<file path="src/rtl/event_sram_if.sv">
// Port bundle for event_sram: write/read request lines, read return, clear control and FSM visibility.
interface event_sram_if #(
  parameter int DATA_WIDTH = 16,
  parameter int AW         = 3
);
  // Handshake: there is no ready. A request is taken on a rising edge only while busy is low
  // and clear is low. rd_valid is a one-cycle qualifier for a new d_out value.
  logic                  wr_en;
  logic [AW-1:0]         wr_addr;
  logic [DATA_WIDTH-1:0] d_in;
  logic                  sense_en;
  logic [AW-1:0]         rd_addr;
  logic [DATA_WIDTH-1:0] d_out;
  logic                  rd_valid;
  logic                  clear;
  logic                  busy;
  logic [0:0]            state;

  modport master (
    output wr_en, wr_addr, d_in, sense_en, rd_addr, clear,
    input  d_out, rd_valid, busy, state
  );

  modport slave (
    input  wr_en, wr_addr, d_in, sense_en, rd_addr, clear,
    output d_out, rd_valid, busy, state
  );
endinterface

</file>
<file path="src/rtl/event_sram.sv">
// Simple-dual-port event store with 1/2-cycle read latency, collision mode select and a zeroing sweep.
module event_sram #(
  parameter int DATA_WIDTH     = 16,
  parameter int DEPTH          = 8,
  parameter int READ_LATENCY   = 1,
  parameter int WRITE_FIRST    = 0,
  parameter int CLEAR_ON_RESET = 1
) (
  input logic         clk,
  input logic         rst,
  event_sram_if.slave bus
);
  localparam int AW = ($clog2(DEPTH) > 1) ? $clog2(DEPTH) : 1;

  localparam logic [0:0]    IDLE        = 1'b0;
  localparam logic [0:0]    CLEAR       = 1'b1;
  localparam logic [0:0]    RESET_STATE = (CLEAR_ON_RESET != 0) ? CLEAR : IDLE;
  localparam logic [AW:0]   DEPTH_L     = (AW+1)'(DEPTH);
  localparam logic [AW-1:0] LAST_ADDR   = AW'(DEPTH - 1);

  if (READ_LATENCY != 1 && READ_LATENCY != 2) begin : g_bad_latency
    $error("event_sram: READ_LATENCY must be 1 or 2");
  end
  if (DEPTH < 2) begin : g_bad_depth
    $error("event_sram: DEPTH must be at least 2");
  end

  logic [DATA_WIDTH-1:0] mem [DEPTH];
  logic [0:0]            state;
  logic [AW-1:0]         clr_addr;
  logic                  busy_q;
  logic                  idle_go;
  logic                  wr_ok;
  logic                  rd_ok;
  logic                  rd_in_range;
  logic [DATA_WIDTH-1:0] rd_word;
  logic [DATA_WIDTH-1:0] d_out_q;
  logic                  rd_valid_q;

  assign idle_go     = (state == IDLE) && !bus.clear;
  assign wr_ok       = idle_go && bus.wr_en && ({1'b0, bus.wr_addr} < DEPTH_L);
  assign rd_ok       = idle_go && bus.sense_en;
  assign rd_in_range = ({1'b0, bus.rd_addr} < DEPTH_L);

  // Out-of-range reads still answer, with zero data.
  always_comb begin
    rd_word = '0;
    if (rd_in_range) begin
      if (WRITE_FIRST != 0 && wr_ok && bus.wr_addr == bus.rd_addr) begin
        rd_word = bus.d_in;
      end else begin
        rd_word = mem[bus.rd_addr];
      end
    end
  end

  always_ff @(posedge clk or posedge rst) begin
    if (rst) begin
      state    <= RESET_STATE;
      clr_addr <= '0;
      busy_q   <= (CLEAR_ON_RESET != 0);
    end else begin
      case (state)
        CLEAR: begin
          if (clr_addr == LAST_ADDR) begin
            state    <= IDLE;
            busy_q   <= 1'b0;
            clr_addr <= '0;
          end else begin
            clr_addr <= clr_addr + AW'(1);
          end
        end
        default: begin
          if (bus.clear) begin
            state    <= CLEAR;
            busy_q   <= 1'b1;
            clr_addr <= '0;
          end
        end
      endcase
    end
  end

  // Storage has no reset; the sweep is the only thing that zeroes it.
  always_ff @(posedge clk) begin
    if (state == CLEAR) begin
      mem[clr_addr] <= '0;
    end else if (wr_ok) begin
      mem[bus.wr_addr] <= bus.d_in;
    end
  end

  if (READ_LATENCY == 2) begin : g_lat2
    logic                  s1_valid;
    logic [DATA_WIDTH-1:0] s1_data;

    always_ff @(posedge clk or posedge rst) begin
      if (rst) begin
        s1_valid   <= 1'b0;
        s1_data    <= '0;
        rd_valid_q <= 1'b0;
        d_out_q    <= '0;
      end else begin
        s1_valid   <= rd_ok;
        rd_valid_q <= s1_valid;
        if (rd_ok) s1_data <= rd_word;
        if (s1_valid) d_out_q <= s1_data;
      end
    end
  end else begin : g_lat1
    always_ff @(posedge clk or posedge rst) begin
      if (rst) begin
        rd_valid_q <= 1'b0;
        d_out_q    <= '0;
      end else begin
        rd_valid_q <= rd_ok;
        if (rd_ok) d_out_q <= rd_word;
      end
    end
  end

  assign bus.d_out    = d_out_q;
  assign bus.rd_valid = rd_valid_q;
  assign bus.busy     = busy_q;
  assign bus.state    = state;
endmodule

</file>
<file path="src/flat_wrapper.sv">
// flat-port wrapper written by rule: the top's interface ports become plain ports
module event_sram_flat 
#(
  parameter int DATA_WIDTH     = 16,
  parameter int DEPTH          = 8,
  parameter int READ_LATENCY   = 1,
  parameter int WRITE_FIRST    = 0,
  parameter int CLEAR_ON_RESET = 1
)
  (clk, rst, bus_wr_en, bus_wr_addr, bus_d_in, bus_sense_en, bus_rd_addr, bus_clear, bus_d_out, bus_rd_valid, bus_busy, bus_state);
  event_sram_if #(.DATA_WIDTH(DATA_WIDTH), .AW((3))) bus_i ();
  input logic clk;
  input logic rst;
  input wire logic [$bits(bus_i.wr_en)-1:0] bus_wr_en;
  input wire logic [$bits(bus_i.wr_addr)-1:0] bus_wr_addr;
  input wire logic [$bits(bus_i.d_in)-1:0] bus_d_in;
  input wire logic [$bits(bus_i.sense_en)-1:0] bus_sense_en;
  input wire logic [$bits(bus_i.rd_addr)-1:0] bus_rd_addr;
  input wire logic [$bits(bus_i.clear)-1:0] bus_clear;
  output wire logic [$bits(bus_i.d_out)-1:0] bus_d_out;
  output wire logic [$bits(bus_i.rd_valid)-1:0] bus_rd_valid;
  output wire logic [$bits(bus_i.busy)-1:0] bus_busy;
  output wire logic [$bits(bus_i.state)-1:0] bus_state;
  assign bus_i.wr_en = bus_wr_en;
  assign bus_i.wr_addr = bus_wr_addr;
  assign bus_i.d_in = bus_d_in;
  assign bus_i.sense_en = bus_sense_en;
  assign bus_i.rd_addr = bus_rd_addr;
  assign bus_i.clear = bus_clear;
  assign bus_d_out = bus_i.d_out;
  assign bus_rd_valid = bus_i.rd_valid;
  assign bus_busy = bus_i.busy;
  assign bus_state = bus_i.state;
  event_sram #(.DATA_WIDTH(DATA_WIDTH), .DEPTH(DEPTH), .READ_LATENCY(READ_LATENCY), .WRITE_FIRST(WRITE_FIRST), .CLEAR_ON_RESET(CLEAR_ON_RESET)) u_core (.clk(clk), .rst(rst), .bus(bus_i));
endmodule
</file>
<file path="config.mk">
export PLATFORM = asap7
export DESIGN_NAME = event_sram_flat
export DESIGN_NICKNAME = d
export VERILOG_FILES = /design/src/rtl/event_sram_if.sv /design/src/rtl/event_sram.sv /design/src/flat_wrapper.sv
export SDC_FILE = /design/constraint.sdc
export NUM_CORES = 1
export LEC_CHECK = 0
export BUFFER_PORTS_ARGS = -buffer_cell BUFx3_ASAP7_75t_R
export CELL_PAD_IN_SITES_DETAIL_PLACEMENT = 1
export CELL_PAD_IN_SITES_GLOBAL_PLACEMENT = 1
export CORE_ASPECT_RATIO = 0.5
export CORE_MARGIN = 1
export CORE_UTILIZATION = 38
export CORNER = WC
export DETAILED_ROUTE_END_ITERATION = 8
export GPL_ROUTABILITY_DRIVEN = 0
export PLACE_DENSITY_LB_ADDON = 0.1
export RECOVER_POWER = 100
export SYNTH_ARGS = -nofsm -noshare
export SYNTH_HDL_FRONTEND = slang
export SYNTH_SLANG_ARGS = --single-unit
</file>
<file path="constraint.sdc">
# times in ps, capacitances in fF
create_clock -name clk -period 560 [get_ports clk]
set_clock_uncertainty 10 [all_clocks]
set_input_delay 112 -clock clk [delete_from_list [all_inputs] [get_ports clk]]
set_output_delay 112 -clock clk [all_outputs]
set_load 1 [all_outputs]
</file>
==> run_results.csv <==
group,metric,value,unit
die,core_area,264.5,sq um
setup_path,critical_path_class,"reg -> reg",
die,die_w,25.36,um
yosys,synth_area_leaders,"DFFHQNx1, NAND2x1, DFFASRHQNx1",
detailed_routing,viasPerCell,7.581,
setup_path,arrival,602,ps
yosys,yosys_warnings,1,
timing,hold_viol,0,
placement,dp_hpwl,1649,um
timing,finalCritPeriodShare,91.19,%
timing,finalSetupViolCount,0,
grt,grt_util_m3,15.73,%
cells_and_area,final_common_cell,"DFFHQNx1",
grt,grt_max_degree,40,
timing,rsz0062_at_grt,"no",
die,dieArea,347.0,sq um
timing,tns,0,ps
die,ioPinCount,46,
cts,post_cts.repair.setup_buffers,0,
cts,cts_buffer_depth,2,
grt,use_m2,23.05,%
yosys,ys_seq_area_share,44.03,%
cells_and_area,fillerInstances,1643,
detailed_routing,drt_wl_total,2498,um
detailed_routing,drtIter0Drc,174,
setup_path,critical_path.max_fanout,17,
cells_and_area,area_delta_synth_final,11.12,%
yosys,netlist_area,103.7,sq um
cells_and_area,drive_above_1_share,32.37,%
cts,cts_buffers,17,
yosys,syn_inst,800,
yosys,ys_ff_latch,150,
cts,cts_resized,0,
setup_path,end_kind,"flip-flop",
cts,clk_pin_slew_worst_paths,18,ps
yosys,yosys.area.top_type,"DFFHQNx1",
placement,dp.cells,920,
die,start_util,39.21,%
cts,h-tree-depth,4,
yosys,synth_area_per_cell,0.1297,sq um
timing,drv_slew,0,
cells_and_area,fin_cells,952,
timing,fmax,1958,MHz
grt,grt_pass1_vias,6756,
grt,grt_pass1_wl,3768,um
cts,hold_buffers,0,
run_status,status,"finished, final reports clean",
detailed_routing,drc,0,
cells_and_area,final_cell_mix,"DFFHQNx1, NAND2x1, INVx1",
detailed_routing,ant_nets,0,
grt,grt-ovfl-total,0,
die,die_h,13.68,um
cells_and_area,fin_nets,882,
timing,slew_headroom,13.30,%
detailed_routing,routedWlPerCell,2.624,um
yosys,yosysUniqueCellTypes,32,
yosys,yosysTopAreaCellShare,35.99,%
run,maxCapViolations,0,
setup_path,cp-start-kind,"flip-flop",
grt,grtUsagem4,2.345,%
pwr,cellPowerDensity,10490,nW/um^2
hold_path,hp-class,"in -> reg",
cts,cts_root_buf,"BUFx8",
yosys,dominantRegCellSynth,"DFFHQNx1",
setup_path,required,651,ps
cts,clk-insertion-delay-late,116,ps
yosys,async_reset_ff_share,14.67,%
placement,port-buffer-count,45,
timing,tightest_slew,277.5,ps
timing,finalCriticalPeriod,510.7,ps
detailed_routing,num_vias,7217,
pwr,power.leakage,1409,nW
cts,cts_tree,"done",
cts,cts_sinks,150,
grt,grt.busiest_layer,"M2",
pwr,power,0.001209,W
cells_and_area,diodes,0,
pwr,ir_drop,4012,uV
detailed_routing,first_pass_iters,2,
die,rows,42,
grt,grt_usage,8.867,%
==> logic make-up after synthesis <==
group | synth area share, %
AO/OA/AOI/OAI | 21.94
XOR/XNOR | 0.1546
AND/OR/NAND/NOR | 24.50
buffers and inverters | 9.334
other | 0.04217
flip-flops | 44.03
==> worst paths after layout <==
kind / start / to / slack (ps) / depth (start not counted)
max: u_core.bus.state$_DFF_PP1_ / u_core.mem[2][12]$_DFFE_PP_ / 49 / 5
min: bus_clear / u_core.bus.busy$_DFFE_PP1P_ / 31 / 2
max reg2reg: u_core.bus.state$_DFF_PP1_ / u_core.mem[2][12]$_DFFE_PP_ / 49 / 5
min reg2reg: u_core.mem[5][3]$_DFFE_PP_ / u_core.mem[5][3]$_DFFE_PP_ / 72 / 1
max in group asynchronous: rst / u_core.bus.d_out[15]$_DFFE_PP0P_ / 362 / 3
min in group asynchronous: rst / u_core.clr_addr[0]$_DFFE_PP0P_ / 46 / 2
==> flip-flops by register name, summed over array words and instances, names as in the netlist <==
name and cells:
u_core.bus.state 1, u_core.bus.rd_valid 1, u_core.mem 128, u_core.bus.d_out 16
u_core.bus.busy 1, u_core.clr_addr 3
==> critical path, cell delays in order (launching register included) <==
cell and delay, ps:
DFFASRHQNx1 92, INVx1 69, OR4x1 59, AND2x2 99, NOR2x2 101, OA21x2 61
==> layer usage <==
metal / up-vias / wire length, um
M1: 2758 / -
M2: 4152 / 1196
M3: 263 / 1109
M4: 44 / 143
M5: 0 / 48
M6: 0 / 0
M7: - / 0
==> area by class of cell <==
class | instances | area, sq um | area share (%)
inverters | 97 | 4.272 | 3.707
multi-input cells | 498 | 48.25 | 41.86
tie cells | 22 | 0.9623 | 0.8349
well taps | 84 | 2.449 | 2.125
clock inverters | 3 | 0.2187 | 0.1898
flip-flops and latches | 150 | 45.66 | 39.62
repair buffers | 69 | 5.861 | 5.085
clock buffers | 29 | 7.582 | 6.578
==> metrics by stage <==
stage	utilization [%]	hold slack [ps]	worst slack (ps)	area (sq um)
detailed placement	40.86	71.89	74.18	108.1
floorplan	-	69.28	148.4	104.6
CTS	43.81	28.32	75.69	115.9
global placement	40.86	71.36	79.54	108.1
global route	43.57	26.59	29.84	115.3
finish	43.57	30.61	49.32	115.3
==> synth_stat cells (all sizes together), types with 15 or more instances <==
| cell type | number |
|---|---|
| OR5 | 20 |
| OR3 | 22 |
| NAND2 | 106 |
| AOI21 | 15 |
| AND2 | 25 |
| BUF | 54 |
| DFFASRHQN | 22 |
| OA21 | 53 |
| INV | 97 |
| OA211 | 64 |
| NOR2 | 65 |
| DFFHQN | 128 |
| AND3 | 35 |
| AO21 | 81 |
==> report_power, final <==
| group | switching, W | internal [W] |
|---|---|---|
| sequential | 0.0000501 | 0.000413 |
| combinational | 0.000220 | 0.000190 |
| clock | 0.000109 | 0.000225 |
| total | 0.000379 | 0.000828 |
Note: power is estimated with default switching activity, not from simulation.
